--- config.mk ---
export PLATFORM = asap7
export DESIGN_NAME = tl_source_shrinker
export DESIGN_NICKNAME = d
export VERILOG_FILES = /design/src/rtl/tl_shrink_pkg.sv /design/src/rtl/tl_shrink_alloc.sv /design/src/rtl/tl_source_shrinker.sv
export SDC_FILE = /design/constraint.sdc
export NUM_CORES = 1
export LEC_CHECK = 0
export ABC_CLOCK_PERIOD_IN_PS = 280
export BUFFER_PORTS_ARGS = -buffer_cell BUFx4_ASAP7_75t_R
export CORE_ASPECT_RATIO = 1.5
export CORE_MARGIN = 1.5
export CORE_UTILIZATION = 44
export CORNER = BC
export DETAILED_ROUTE_END_ITERATION = 6
export HOLD_SLACK_MARGIN = 10.0
export PLACE_DENSITY = 0.93
export SKIP_LAST_GASP = 1
export SLEW_MARGIN = 10
export SYNTH_ARGS = -nofsm -noshare
export SYNTH_HDL_FRONTEND = slang
export SYNTH_HIERARCHICAL = 1
export SYNTH_MINIMUM_KEEP_SIZE = 0
export SYNTH_SLANG_ARGS = --single-unit
export TNS_END_PERCENT = 1
--- constraint.sdc ---
# times in ps, capacitances in fF
create_clock -name clock -period 280 [get_ports clock]
set_input_delay 28 -clock clock [delete_from_list [all_inputs] [get_ports clock]]
set_output_delay 28 -clock clock [all_outputs]
set_load 0.5 [all_outputs]
--- src/rtl/tl_shrink_pkg.sv ---
// Shared TileLink-UH opcode constants and beat-count helpers for the source shrinker.
package tl_shrink_pkg;

  localparam logic [2:0] A_PUT_FULL         = 3'd0;
  localparam logic [2:0] A_PUT_PARTIAL      = 3'd1;
  localparam logic [2:0] A_ARITHMETIC       = 3'd2;
  localparam logic [2:0] A_LOGICAL          = 3'd3;
  localparam logic [2:0] A_GET              = 3'd4;
  localparam logic [2:0] A_HINT             = 3'd5;

  localparam logic [2:0] D_ACCESS_ACK       = 3'd0;
  localparam logic [2:0] D_ACCESS_ACK_DATA  = 3'd1;
  localparam logic [2:0] D_HINT_ACK         = 3'd2;

  function automatic logic a_has_data(input logic [2:0] opcode);
    return opcode <= A_LOGICAL;
  endfunction

  function automatic logic d_has_data(input logic [2:0] opcode);
    return opcode == D_ACCESS_ACK_DATA;
  endfunction

  // Beats for a data-bearing message of 2^size bytes on a 2^lg_beat_bytes wide bus.
  function automatic int unsigned num_beats(input int unsigned size,
                                            input int unsigned lg_beat_bytes);
    if (size <= lg_beat_bytes) return 32'd1;
    return 32'd1 << (size - lg_beat_bytes);
  endfunction

endpackage

--- src/rtl/tl_shrink_alloc.sv ---
// Busy table for the downstream source pool: lowest-free pick, set/clear, occupancy.
module tl_shrink_alloc #(
  parameter int IDX_W = 2
) (
  input  logic                 clock,
  input  logic                 reset_n,
  input  logic                 alloc_en,
  input  logic                 release_en,
  input  logic [IDX_W-1:0]     release_idx,
  output logic [(1<<IDX_W)-1:0] busy,
  output logic                 any_free,
  output logic [IDX_W-1:0]     alloc_idx,
  output logic [IDX_W:0]       inflight
);

  localparam int N = 1 << IDX_W;

  logic [N-1:0] busy_q;
  logic [N-1:0] set_mask;
  logic [N-1:0] clr_mask;

  assign busy     = busy_q;
  assign any_free = ~&busy_q;

  always_comb begin
    alloc_idx = '0;
    for (int i = N - 1; i >= 0; i--) begin
      if (!busy_q[i]) alloc_idx = IDX_W'(i);
    end
  end

  always_comb begin
    inflight = '0;
    for (int i = 0; i < N; i++) begin
      inflight = inflight + (IDX_W+1)'(busy_q[i]);
    end
  end

  assign set_mask = alloc_en   ? (N'(1) << alloc_idx)   : '0;
  assign clr_mask = release_en ? (N'(1) << release_idx) : '0;

  // Clear before set: a stray release aimed at a free entry never cancels a fresh allocation.
  always_ff @(posedge clock or negedge reset_n) begin
    if (!reset_n) busy_q <= '0;
    else          busy_q <= (busy_q & ~clr_mask) | set_mask;
  end

endmodule

--- src/rtl/tl_source_shrinker.sv ---
// TileLink-UH A/D source compactor: wide upstream IDs mapped onto a small downstream pool.
module tl_source_shrinker
  import tl_shrink_pkg::*;
#(
  parameter int ADDR_W    = 32,
  parameter int DATA_W    = 32,
  parameter int SIZE_W    = 3,
  parameter int IN_SRC_W  = 5,
  parameter int OUT_SRC_W = 2
) (
  input  logic                  clock,
  input  logic                  reset_n,

  input  logic                  in_a_valid,
  output logic                  in_a_ready,
  input  logic [2:0]            in_a_opcode,
  input  logic [2:0]            in_a_param,
  input  logic [SIZE_W-1:0]     in_a_size,
  input  logic [IN_SRC_W-1:0]   in_a_source,
  input  logic [ADDR_W-1:0]     in_a_address,
  input  logic [DATA_W/8-1:0]   in_a_mask,
  input  logic [DATA_W-1:0]     in_a_data,

  output logic                  out_a_valid,
  input  logic                  out_a_ready,
  output logic [2:0]            out_a_opcode,
  output logic [2:0]            out_a_param,
  output logic [SIZE_W-1:0]     out_a_size,
  output logic [OUT_SRC_W-1:0]  out_a_source,
  output logic [ADDR_W-1:0]     out_a_address,
  output logic [DATA_W/8-1:0]   out_a_mask,
  output logic [DATA_W-1:0]     out_a_data,

  input  logic                  out_d_valid,
  output logic                  out_d_ready,
  input  logic [2:0]            out_d_opcode,
  input  logic [1:0]            out_d_param,
  input  logic [SIZE_W-1:0]     out_d_size,
  input  logic [OUT_SRC_W-1:0]  out_d_source,
  input  logic                  out_d_sink,
  input  logic                  out_d_denied,
  input  logic                  out_d_corrupt,
  input  logic [DATA_W-1:0]     out_d_data,

  output logic                  in_d_valid,
  input  logic                  in_d_ready,
  output logic [2:0]            in_d_opcode,
  output logic [1:0]            in_d_param,
  output logic [SIZE_W-1:0]     in_d_size,
  output logic [IN_SRC_W-1:0]   in_d_source,
  output logic                  in_d_sink,
  output logic                  in_d_denied,
  output logic                  in_d_corrupt,
  output logic [DATA_W-1:0]     in_d_data,

  output logic [OUT_SRC_W:0]    inflight,
  output logic                  err
);

  localparam int N                     = 1 << OUT_SRC_W;
  localparam int CNT_W                 = 1 << SIZE_W;
  localparam int unsigned LG_BEAT      = $clog2(DATA_W / 8);

  logic [N-1:0]          busy;
  logic                  any_free;
  logic [OUT_SRC_W-1:0]  alloc_idx;
  logic                  alloc_en;
  logic                  release_en;

  logic [CNT_W-1:0]      a_cnt;
  logic [CNT_W-1:0]      d_cnt;
  logic [CNT_W-1:0]      a_beats_m1;
  logic [CNT_W-1:0]      d_beats_m1;
  logic [OUT_SRC_W-1:0]  a_hold;
  logic [IN_SRC_W-1:0]   orig_src [N];

  logic a_first, a_go, a_fire;
  logic d_first, d_last, d_fire;

  // Handshake contract on both channels: a beat transfers in the cycle valid and ready
  // are both high. Only valid is gated by pool state; ready never feeds back into valid.
  assign a_first     = (a_cnt == '0);
  assign a_go        = !a_first || any_free;
  assign out_a_valid = reset_n & in_a_valid & a_go;
  assign in_a_ready  = out_a_ready & a_go;
  assign a_fire      = out_a_valid & out_a_ready;
  assign alloc_en    = a_fire & a_first;

  assign out_a_opcode  = in_a_opcode;
  assign out_a_param   = in_a_param;
  assign out_a_size    = in_a_size;
  assign out_a_address = in_a_address;
  assign out_a_mask    = in_a_mask;
  assign out_a_data    = in_a_data;
  assign out_a_source  = a_first ? alloc_idx : a_hold;

  assign in_d_valid   = reset_n & out_d_valid;
  assign out_d_ready  = in_d_ready;
  assign d_fire       = in_d_valid & in_d_ready;
  assign in_d_opcode  = out_d_opcode;
  assign in_d_param   = out_d_param;
  assign in_d_size    = out_d_size;
  assign in_d_sink    = out_d_sink;
  assign in_d_denied  = out_d_denied;
  assign in_d_corrupt = out_d_corrupt;
  assign in_d_data    = out_d_data;
  assign in_d_source  = orig_src[out_d_source];

  always_comb begin
    a_beats_m1 = '0;
    d_beats_m1 = '0;
    if (a_has_data(in_a_opcode))
      a_beats_m1 = CNT_W'(num_beats(32'(in_a_size), LG_BEAT) - 32'd1);
    if (d_has_data(out_d_opcode))
      d_beats_m1 = CNT_W'(num_beats(32'(out_d_size), LG_BEAT) - 32'd1);
  end

  assign d_first    = (d_cnt == '0);
  assign d_last     = d_first ? (d_beats_m1 == '0) : (d_cnt == CNT_W'(1));
  assign release_en = d_fire & d_last;

  tl_shrink_alloc #(.IDX_W(OUT_SRC_W)) u_alloc (
    .clock       (clock),
    .reset_n     (reset_n),
    .alloc_en    (alloc_en),
    .release_en  (release_en),
    .release_idx (out_d_source),
    .busy        (busy),
    .any_free    (any_free),
    .alloc_idx   (alloc_idx),
    .inflight    (inflight)
  );

  always_ff @(posedge clock or negedge reset_n) begin
    if (!reset_n) begin
      a_cnt  <= '0;
      a_hold <= '0;
    end else if (a_fire) begin
      if (a_first) begin
        a_cnt  <= a_beats_m1;
        a_hold <= alloc_idx;
      end else begin
        a_cnt  <= a_cnt - CNT_W'(1);
      end
    end
  end

  always_ff @(posedge clock or negedge reset_n) begin
    if (!reset_n) begin
      d_cnt <= '0;
      err   <= 1'b0;
    end else if (d_fire) begin
      d_cnt <= d_first ? d_beats_m1 : d_cnt - CNT_W'(1);
      if (!busy[out_d_source]) err <= 1'b1;
    end
  end

  // Source table holds no control state, so it is left out of reset.
  always_ff @(posedge clock) begin
    if (alloc_en) orig_src[alloc_idx] <= in_a_source;
  end

endmodule

---- After elaboration in Yosys (flattened, before gate mapping) ----
Memories as Yosys holds them, arrays and structs flattened.
Index checks and enable logic that the tools add are counted.
Widths: inputs -> output; s select.
cells by class
  $add $sub $neg .......................... 9
  multiply operators ...................... 0
  divide/modulo/power cells ............... 0
  magnitude comparators ................... 4
  equality and inequality tests ........... 2
  shift operators ......................... 4
  muxes and demuxes ....................... 26
  bitwise operators ....................... 12
  reduce and logical (&&, ||, !) cells .... 8
operator list
  kind                  number
  $mux 8                8
  $shl 1x32->8 const A  2
  $sub 8x1->8 const B   4
  $logic_not 8->1       3
  $mux 1                10
  $mux 2                5
  $le 3x2->1 const B    3
  $and 1x1->1           8
  $eq 8x1->1 const B    1
  $mux 4                2
  $shl 1x2->4 const A   2
  $sub 3x2->4 const B   2
  $add 3x1->3           2
  $and 4x4->4           1
  $not 4->4             1
  $or 4x4->4            1
  $reduce_and 4->1      1
  $eq 3x1->1 const B    1
  $lt 2x3->1 const B    1
  $add 1x1->2           1
  $bmux 1 s2            1
  $logic_not 1->1       2
  $reduce_and 2->1      1
  $logic_or 1x1->1      1
  $not 1->1             1
storage, ports and cells
  register bits ........................... 23
  latch bits .............................. 0
  memory bits (writable) .................. 20
  ROM bits ................................ 0
  word-level logic and storage cells ...... 71
  memories ................................ 1
memories
  name      depth  width  rd ports  clocked after memory_dff  wr ports  line                      text
  orig_src  4      5      1         0                         1         tl_source_shrinker.sv:75  logic [IN_SRC_W-1:0] orig_src [N];

---- Logic depth before layout (Yosys ltp) ----
Gate-level depths: netlist of the first run.
  depth after elaboration ................. 14
  depth in mapped cells ................... 8
  mapped depth without buffers ............ 7

---- By module ----
The synthesis of the first run kept the hierarchy.
modules (own cells, without submodules)
  module              instances  cells each  area an instance (µm²)  sequential area each (µm²)
  tl_source_shrinker  1          391         43.113                  13.035
  tl_shrink_alloc     1          35          4.374                   1.516

---- Least setup slack after synthesis of the first run ----
Ideal clock, no wire load.
  path kind ............................... register to register
  from .................................... register a_cnt[0]
  to ...................................... register u_alloc.busy_q[3] (netlist: u_alloc/busy[3])
  setup time .............................. 15.3 ps
  data arrival time ....................... 196.2 ps
  required time ........................... 264.7 ps
  path slack .............................. 68.5 ps
  cell stages (with the launch flop) ...... 9
  buffers on the path ..................... 2
  clock period less this slack ............ 211.5 ps
  path through ............................ DFFASRHQNx1 AND3x1 BUFx4f BUFx3 AND2x2 AND3x1 INVx1 OR4x1 AOI21x1
between the ends
  longest elaborated chain between the ends .. 8
ends and longest elaborated chain
  element                 line                       text
  start, declared         tl_source_shrinker.sv:70   logic [CNT_W-1:0] a_cnt;
  start signal, assigned  tl_source_shrinker.sv:140  a_cnt <= a_beats_m1;
  start signal, assigned  tl_source_shrinker.sv:143  a_cnt <= a_cnt - CNT_W'(1);
  $logic_not 8->1 (*)     tl_source_shrinker.sv:82   assign a_first = (a_cnt == '0);
  $logic_not 1->1         tl_source_shrinker.sv:83   assign a_go = !a_first || any_free;
  $logic_or 1x1->1        tl_source_shrinker.sv:83
  $and 1x1->1             tl_source_shrinker.sv:84   assign out_a_valid = reset_n & in_a_valid & a_go;
  $and 1x1->1             tl_source_shrinker.sv:86   assign a_fire = out_a_valid & out_a_ready;
  $and 1x1->1 (*)         tl_source_shrinker.sv:87   assign alloc_en = a_fire & a_first;
  named net alloc_en      tl_source_shrinker.sv:67   logic alloc_en;
  $mux 4 (*)              tl_shrink_alloc.sv:39      assign set_mask = alloc_en ? (N'(1) << alloc_idx) : '0;
  $or 4x4->4 (*)          tl_shrink_alloc.sv:45      else busy_q <= (busy_q & ~clr_mask) | set_mask;
  end signal, assigned    tl_shrink_alloc.sv:45
  end, declared           tl_shrink_alloc.sv:18      logic [N-1:0] busy_q;
The timed path passes the listed nets; every way through them passes the cells marked *.
A chain may end at the register's enable or synchronous reset.

---- Worst setup path in the final report of the first run ----
  from .................................... register u_alloc.busy_q[1] (netlist: u_alloc/busy[1])
  to ...................................... output port out_a_valid
between the ends
  longest elaborated chain between the ends .. 4
ends and longest elaborated chain
  element             line                      text
  $reduce_and 4->1    tl_shrink_alloc.sv:23     assign any_free = ~&busy_q;
  $logic_not 1->1     tl_shrink_alloc.sv:23
  named net any_free  tl_source_shrinker.sv:65  logic any_free;
  $logic_or 1x1->1    tl_source_shrinker.sv:83
  $and 1x1->1         tl_source_shrinker.sv:84
  end, declared       tl_source_shrinker.sv:24  output logic out_a_valid,
The timed path passes the listed nets, and every way through them passes these cells.

==> results of run 1 <==
area by class of cell:
type | instances | area, µm² | share of cell area [%]
Multi-Input combinational cell | 204 | 21.0 | 43.5
Sequential cell | 43 | 14.6 | 30.2
Timing Repair Buffer | 55 | 5.39 | 11.2
Tap cell | 92 | 2.68 | 5.57
Inverter | 46 | 2.08 | 4.33
Clock buffer | 7 | 1.39 | 2.88
Tie cell | 23 | 1.01 | 2.09
Clock inverter | 1 | 0.117 | 0.242
kinds of logic (layout without fill, tap and decap cells):
family	count (synthesis)	count (layout)	share of synthesized area, %
buffers and inverters	177	109	25.1
adder cells (fa/ha/maj)	1	1	0.430
flip-flops	43	43	30.6
other	2	23	0.184
AO/OA/AOI/OAI	87	87	19.1
XOR/XNOR	2	2	0.675
AND/OR/NAND/NOR	114	114	23.9
where the power goes:
part           internal [mW]  switching [mW]
Sequential             0.255          0.0455
Combinational         0.0645          0.0637
Clock                  0.141          0.0877
state kept, by name, indices dropped and copies added, names as in the netlist:
name / count
a_cnt: 8
u_alloc/busy: 4
orig_src: 20
d_cnt: 8
a_hold: 2
err: 1
placed cells by master, fill, tap and decap left out, drive strengths merged:
cell,count
BUF,62
INV,47
AO21,31
OA21,27
DFFASRHQN,23
TIEHI,23
DFFHQN,20
NAND2,18
OR2,18
AND4,18
AND3,15
NOR2,15
AOI21,11
AND2,10
OA211,8
AND5,8
OAI21,7
OR3,5
OR4,4
NAND3,3
XNOR2,2
AO31,1
OAI22,1
AO221,1
FA,1
path summary, 6_finish.rpt:
kind	start	end	slack [ps]	cells after the start
max	u_alloc/busy[1]	out_a_valid	9	5
min	in_a_source[4]	orig_src[2][4]	16	3
max reg2reg	a_cnt[3]	u_alloc/busy[3]	56	6
min reg2reg	d_cnt[7]	d_cnt[7]	41	1
max in group asynchronous	reset_n	d_cnt[6]	234	3
min in group asynchronous	reset_n	a_cnt[0]	27	3
worst register-to-register path: stages (launching register included):
cell and delay, ps:
DFFASRHQNx1 64, AND5x2 49, AND2x2 24, AND3x1 23, INVx1 13, OR4x1 28
AOI21x1 10
metal layers:
layer | vias to the layer above | global-route usage [%] | part of all wire [%]
M1 | 1167 | - | -
M2 | 1631 | 9.65 | 28
M3 | 226 | 12.1 | 51
M4 | 173 | 1.65 | 10
M5 | 40 | 3.93 | 9.9
M6 | 0 | 0.832 | 1.2
M7 | - | 0 | 0
cell usage after synthesis (all sizes together):
cell	n	area, µm²
FA	1	0.204
DFFASRHQN	23	8.72
INV	46	2.08
OA21	27	2.76
AO221	1	0.160
AND3	15	1.31
AND2	10	0.933
DFFHQN	20	5.83
OR4	4	0.423
AO31	1	0.233
OR2	18	1.57
XNOR2	2	0.321
OAI21	7	0.816
NAND2	18	1.57
NOR2	15	1.31
NAND3	3	0.481
AND4	18	1.87
OAI22	1	0.146
TIEHI	2	0.0875
AO21	31	2.73
AND5	8	1.46
AOI21	11	1.28
OR3	5	0.437
OA211	8	0.933
BUF	131	9.81
through the flow:
stage	std cells	utilization (%)
CTS	471	46.0
global route	471	46.0
finish	471	46.0
detailed placement	456	44.1
floorplan	447	-
global placement	456	44.1
==> metrics.md, run 1 <==
| Metric | Value |
|---|---|
| First-pass GRT wire length | 1370 µm |
| Pwr per Cell Area | 13,600 nW/µm² |
| Unrepaired setup endpoints after global routing | no |
| Fin crit share | 96.7% |
| Final Skew | 2.81 ps |
| Worst Hold Class | in2reg |
| CTS Buf Count | 5 |
| Sequential-to-total area share from yosys stat | 30.6% |
| ANT nets after route | 0 |
| HPWL after DPL | 679 µm |
| Worst setup SP type | register |
| Root buf cell | BUFx4 |
| Setup crit end kind | output port |
| Worst-case clock buffer depth | 2 |
| Worst path required time | 252 ps |
| Via count | 3,237 |
| Post-CTS Setup Bufs | 0 |
| Die area | 181 µm² |
| Standard-cell rows | 46 |
| DP Worst Slack | 56.5 ps |
| Nets | 512 |
| Cells after Synth | 426 |
| Clk sinks | 43 |
| Clock-pin slew on the worst setup and hold paths | 22 ps |
| Leakage Power | 30.0 nW |
| #FFs+latches synth | 43 |
| Worst slew margin | 76.6% |
| Max Clock Freq | 3690 MHz |
| YS warnings | 33 |
| Fin area | 48.2 µm² |
| Diodes inserted | 0 |
| CTS tree | built |
| Min Tclk post-route | 271 ps |
| Gr ovfl total | 0 |
| Max cap viols | 0 |
| Latest clock arrival within the worst-skew pair | 44 ps |
| Fraction of layout cells with a size suffix above 1 | 37.2% |
| Largest net degree at the start of global routing | 28 |
| WL M3 | 438 µm |
| Final hold slack | 16.1 ps |
| Gpl congestion | 0.520 |
| Area post-placement | 46.2 µm² |
| DRC | 0 |
| Final hold vios | 0 |
| Top delay family on crit path | simple AND/OR/NAND/NOR gates |
| Max-slew violations | 0 |
| H-tree levels | 2 |
| Area growth, synth to finish | 1.44% |
| CP Buf/Inv Count | 2 |
| Final Setup Violations | 0 |
| Crit-path max cell delay | 68 ps |
| Final setup TNS | 0 ps |
| Max FO, Critical Path | 8 |
| Post-synth cell types | 36 |
| Maximum vdd drop | 0.00450 V |
| Layout fillers | 494 |
| Initial DRC Count | 69 |
| Worst Tran Pin Value | 75.0 ps |
| Critical path arrival | 243 ps |
| Avg Cell Area, Syn | 0.111 µm² |
| Mapped cell area | 47.5 µm² |
| Critical path class | reg2out |
| CTS Hold Bufs | 7 |
| Core Footprint | 105 µm² |
| M2 Wirelength | 242 µm |
| Drt pass-1 iters | 2 |
| Status | finished, final reports clean |
| Vias per cell | 6.87 |
| M4 WL | 91 µm |
| Die height | 15.7 µm |
| Ports | 268 |
| Initial core utilization | 45.4% |
| Slowest cell on crit path | DFFASRHQNx1 |
| WL per Instance | 1.84 µm |
| Overall routed net length | 867 µm |
| Overall die width | 11.5 µm |
| I/O Buffers | 47 |
| Count of cells resized by post-cts repair | 0 |
| Post-route total power | 657 µW |
| CP Cell Sequence | OR4x2 > INVx1 > NAND3x1 > AND2x2 > BUFx4 |
| Vias in the first global route | 3,026 |
| Total GRT Usage | 5.70% |
| Worst Setup Slack, final | 9.35 ps |
(Power assumes the default switching activity.)
==> run 2: changes to the inputs <==
--- a/config.mk
+++ b/config.mk
@@ -5,12 +5,12 @@
 export SDC_FILE = /design/constraint.sdc
 export NUM_CORES = 1
 export LEC_CHECK = 0
-export ABC_CLOCK_PERIOD_IN_PS = 280
+export ABC_CLOCK_PERIOD_IN_PS = 260
 export BUFFER_PORTS_ARGS = -buffer_cell BUFx4_ASAP7_75t_R
 export CORE_ASPECT_RATIO = 1.5
-export CORE_MARGIN = 1.5
 export CORE_UTILIZATION = 44
 export CORNER = BC
+export CTS_CLUSTER_DIAMETER = 20
 export DETAILED_ROUTE_END_ITERATION = 6
 export HOLD_SLACK_MARGIN = 10.0
 export PLACE_DENSITY = 0.93
==> constraint.sdc (replaced) <==
# times in ps, capacitances in fF
create_clock -name clock -period 260 [get_ports clock]
set_input_delay 26 -clock clock [delete_from_list [all_inputs] [get_ports clock]]
set_output_delay 26 -clock clock [all_outputs]
set_load 0.5 [all_outputs]
==> run 2 against run 1 <==
Design area rose by 1.8%. Die area down 15%. Clock power decreased by 17%. Final cell count up 2.8%. Register-to-register slack worse by 32 ps. Flip-flop and latch count unchanged. Combinational power grew 9%. Clock-buffer cell count down 1. Via count grew 2.4%. Sequential share of layout area down 0.54 points. Non-clock buffer count increased by 13. Hold slack got worse by 3.1 ps.
==> metrics.md, run 2 (same netlist as run 1, synthesis figures left out) <==
| Metric | Value |
|---|---|
| Vias in the first global route | 3,102 (+2.5%) |
| First-pass GRT wire length | 1380 µm (+0.66%) |
| Top reg by flops | orig_src |
| DRC | 0 (unchanged) |
| Max reg flops | 20 (unchanged) |
| Ports | 268 (unchanged) |
| ANT nets after route | 0 (unchanged) |
| Pwr per Cell Area | 13,300 nW/µm² (-2.5%) |
| Setup crit end kind | output port |
| Critical path class | reg2out |
| Overall die width | 10.5 µm (-8.7%) |
| Area growth, synth to finish | 3.29% |
| Max Clock Freq | 3870 MHz |
| Status | finished, final reports clean |
| Final Skew | 2.89 ps (+0.0770 ps) |
| Worst slew margin | 79.2% (+2.6 points) |
| R2r setup slk | 24 ps (-32 ps) |
| Gr ovfl total | 0 (unchanged) |
| Worst setup SP type | register |
| Worst-case clock buffer depth | 2 (unchanged) |
| Final hold vios | 0 (unchanged) |
| Clock-pin slew on the worst setup and hold paths | 20 ps (-2 ps) |
| Net Switching | 207 µW (+4.9%) |
| Max FO, Critical Path | 5 (-3) |
| Via count | 3,315 (+2.4%) |
| Drt pass-1 iters | 2 (unchanged) |
| CTS tree | built |
| Biggest regs | orig_src: 20 flops, a_cnt: 8 flops, d_cnt: 8 flops |
| Leakage Power | 31.4 nW (+4.5%) |
| Total GRT Usage | 6.94% (+1.2 points) |
| Comb pwr share | 21.2% (+1.7 points) |
| CTS Buf Count | 5 (unchanged) |
| Worst path required time | 234 ps (-18 ps) |
| Gpl congestion | 0.531 (+2.2%) |
| Switching share of power | 31.6% (+1.7 points) |
| Max-slew violations | 0 (unchanged) |
| Final setup TNS | 0 ps (unchanged) |
| Worst Tran Pin Value | 66.5 ps (-8.46 ps) |
| Worst Hold Class | in2async |
| Core Footprint | 105 µm² (unchanged) |
| Power Internal | 446 µW (-3.1%) |
| Most frequent cells in the layout | BUFx4 (52), INVx1 (41), AO21x1 (30) |
| Unrepaired setup endpoints after global routing | yes |
| Overall routed net length | 902 µm (+4.0%) |
| Maximum vdd drop | 0.00386 V (-14%) |
| Initial DRC Count | 64 (-7.2%) |
| Critical path arrival | 232 ps (-10 ps) |
| Commonest non-fill, non-tap cell in the layout | BUFx4 |
| WL M3 | 471 µm (+7.5%) |
| HPWL after DPL | 686 µm (+1.0%) |
| Fraction of layout cells with a size suffix above 1 | 39.5% (+2.3 points) |
| Latest clock arrival within the worst-skew pair | 44 ps (about the same) |
| WL per Instance | 1.86 µm (+1.2%) |
| H-tree levels | 2 (unchanged) |
| Min Tclk post-route | 258 ps |
| Vias per cell | 6.85 (-0.34%) |
| Diodes inserted | 0 (unchanged) |
| M2 Wirelength | 251 µm (+3.7%) |
| Largest net degree at the start of global routing | 28 (unchanged) |
| Sequential share of power | 49.7% (+4.0 points) |
| Nets | 525 (+2.5%) |
| Standard-cell rows | 46 (unchanged) |
| Final hold slack | 13.1 ps (-3.08 ps) |
| Layout fillers | 507 (+2.6%) |
| Die height | 14.7 µm (-6.4%) |
| Die area | 154 µm² (-15%) |
| Final Setup Violations | 0 (unchanged) |
| Fin crit share | 99.4% |
| Max cap viols | 0 (unchanged) |
| Clock group share of total power | 29.1% (-5.7 points) |
| Initial core utilization | 45.4% (unchanged) |
| Clk sinks | 43 (unchanged) |
| I/O Buffers | 47 (unchanged) |
| M4 WL | 76 µm (-16%) |
| Root buf cell | BUFx4 |
==> run 2: changes by cell type in the layout (fill, tap and decap cells not counted), sizes merged <==
| cell | previous run | this run |
|---|---|---|
| INV | 47 | 48 |
| BUF | 62 | 74 |
==> run 2: critical path: stages, from the launching register on <==
cell	delay [ps]
DFFASRHQNx1	57
BUFx3	23
FAx1	36
BUFx3	18
NAND2x1	9
XNOR2x2	25
BUFx4	18
==> run 2: power by group through the flow <==
stage | registers, mW | clock network, mW | logic, mW
after floorplan | 0.320 | 0 | 0.148
after global placement | 0.330 | 0 | 0.133
after detailed placement | 0.332 | 0 | 0.135
after CTS | 0.324 | 0.191 | 0.138
after global routing | 0.327 | 0.199 | 0.145
final | 0.324 | 0.190 | 0.139
==> run 2: final timing paths <==
check / start / endpoint / cells after the start
min: reset_n / u_alloc/busy[1] / 3
min reg2reg: d_cnt[7] / d_cnt[7] / 1
max: u_alloc/busy[1] / inflight[1] / 6
max in group asynchronous: reset_n / a_cnt[7] / 3
max reg2reg: u_alloc/busy[0] / orig_src[2][3] / 8
min in group clock: in_a_source[2] / orig_src[1][2] / 3
==> run 2: area by class of cell <==
class                      instances  area, µm²  share of cell area [%]
clock buffer                       6      0.948                    1.93
clock inverter                     2      0.160                   0.327
inverter                          46       2.10                    4.28
multi-input combinational        204       21.0                    42.7
sequential                        43       14.6                    29.7
tap                               92       2.68                    5.47
tie                               23       1.01                    2.05
timing repair buffer              68       6.65                    13.6
==> run 2: timing repair <==
item,in CTS,in global routing
hold endpoints to repair,36,0
gates resized for setup,0,1
hold buffers,7,0
setup buffers,2,9
pin swaps,1,2
setup endpoints to repair,3,4
==> run 2: routing by layer <==
metal | up-vias | share of wire, % | GRT usage, %
M7 | - | 0 | 0
M6 | 0 | 1.2 | 1.13
M5 | 34 | 10 | 4.75
M4 | 185 | 8.4 | 1.60
M3 | 245 | 52 | 15.2
M2 | 1658 | 28 | 11.6
M1 | 1193 | - | -
==> run 2: per-stage QoR <==
stage	total power, mW	util, %	cells	worst slack [ps]	area, µm²
floorplan	0.468	-	447	48.5	48.4
global placement	0.463	44.3	458	41.7	46.3
detailed placement	0.468	44.3	458	38.0	46.3
CTS	0.653	46.0	475	-5.54	48.1
global route	0.671	46.9	484	-2.88	49.0
finish	0.653	46.9	484	1.61	49.0
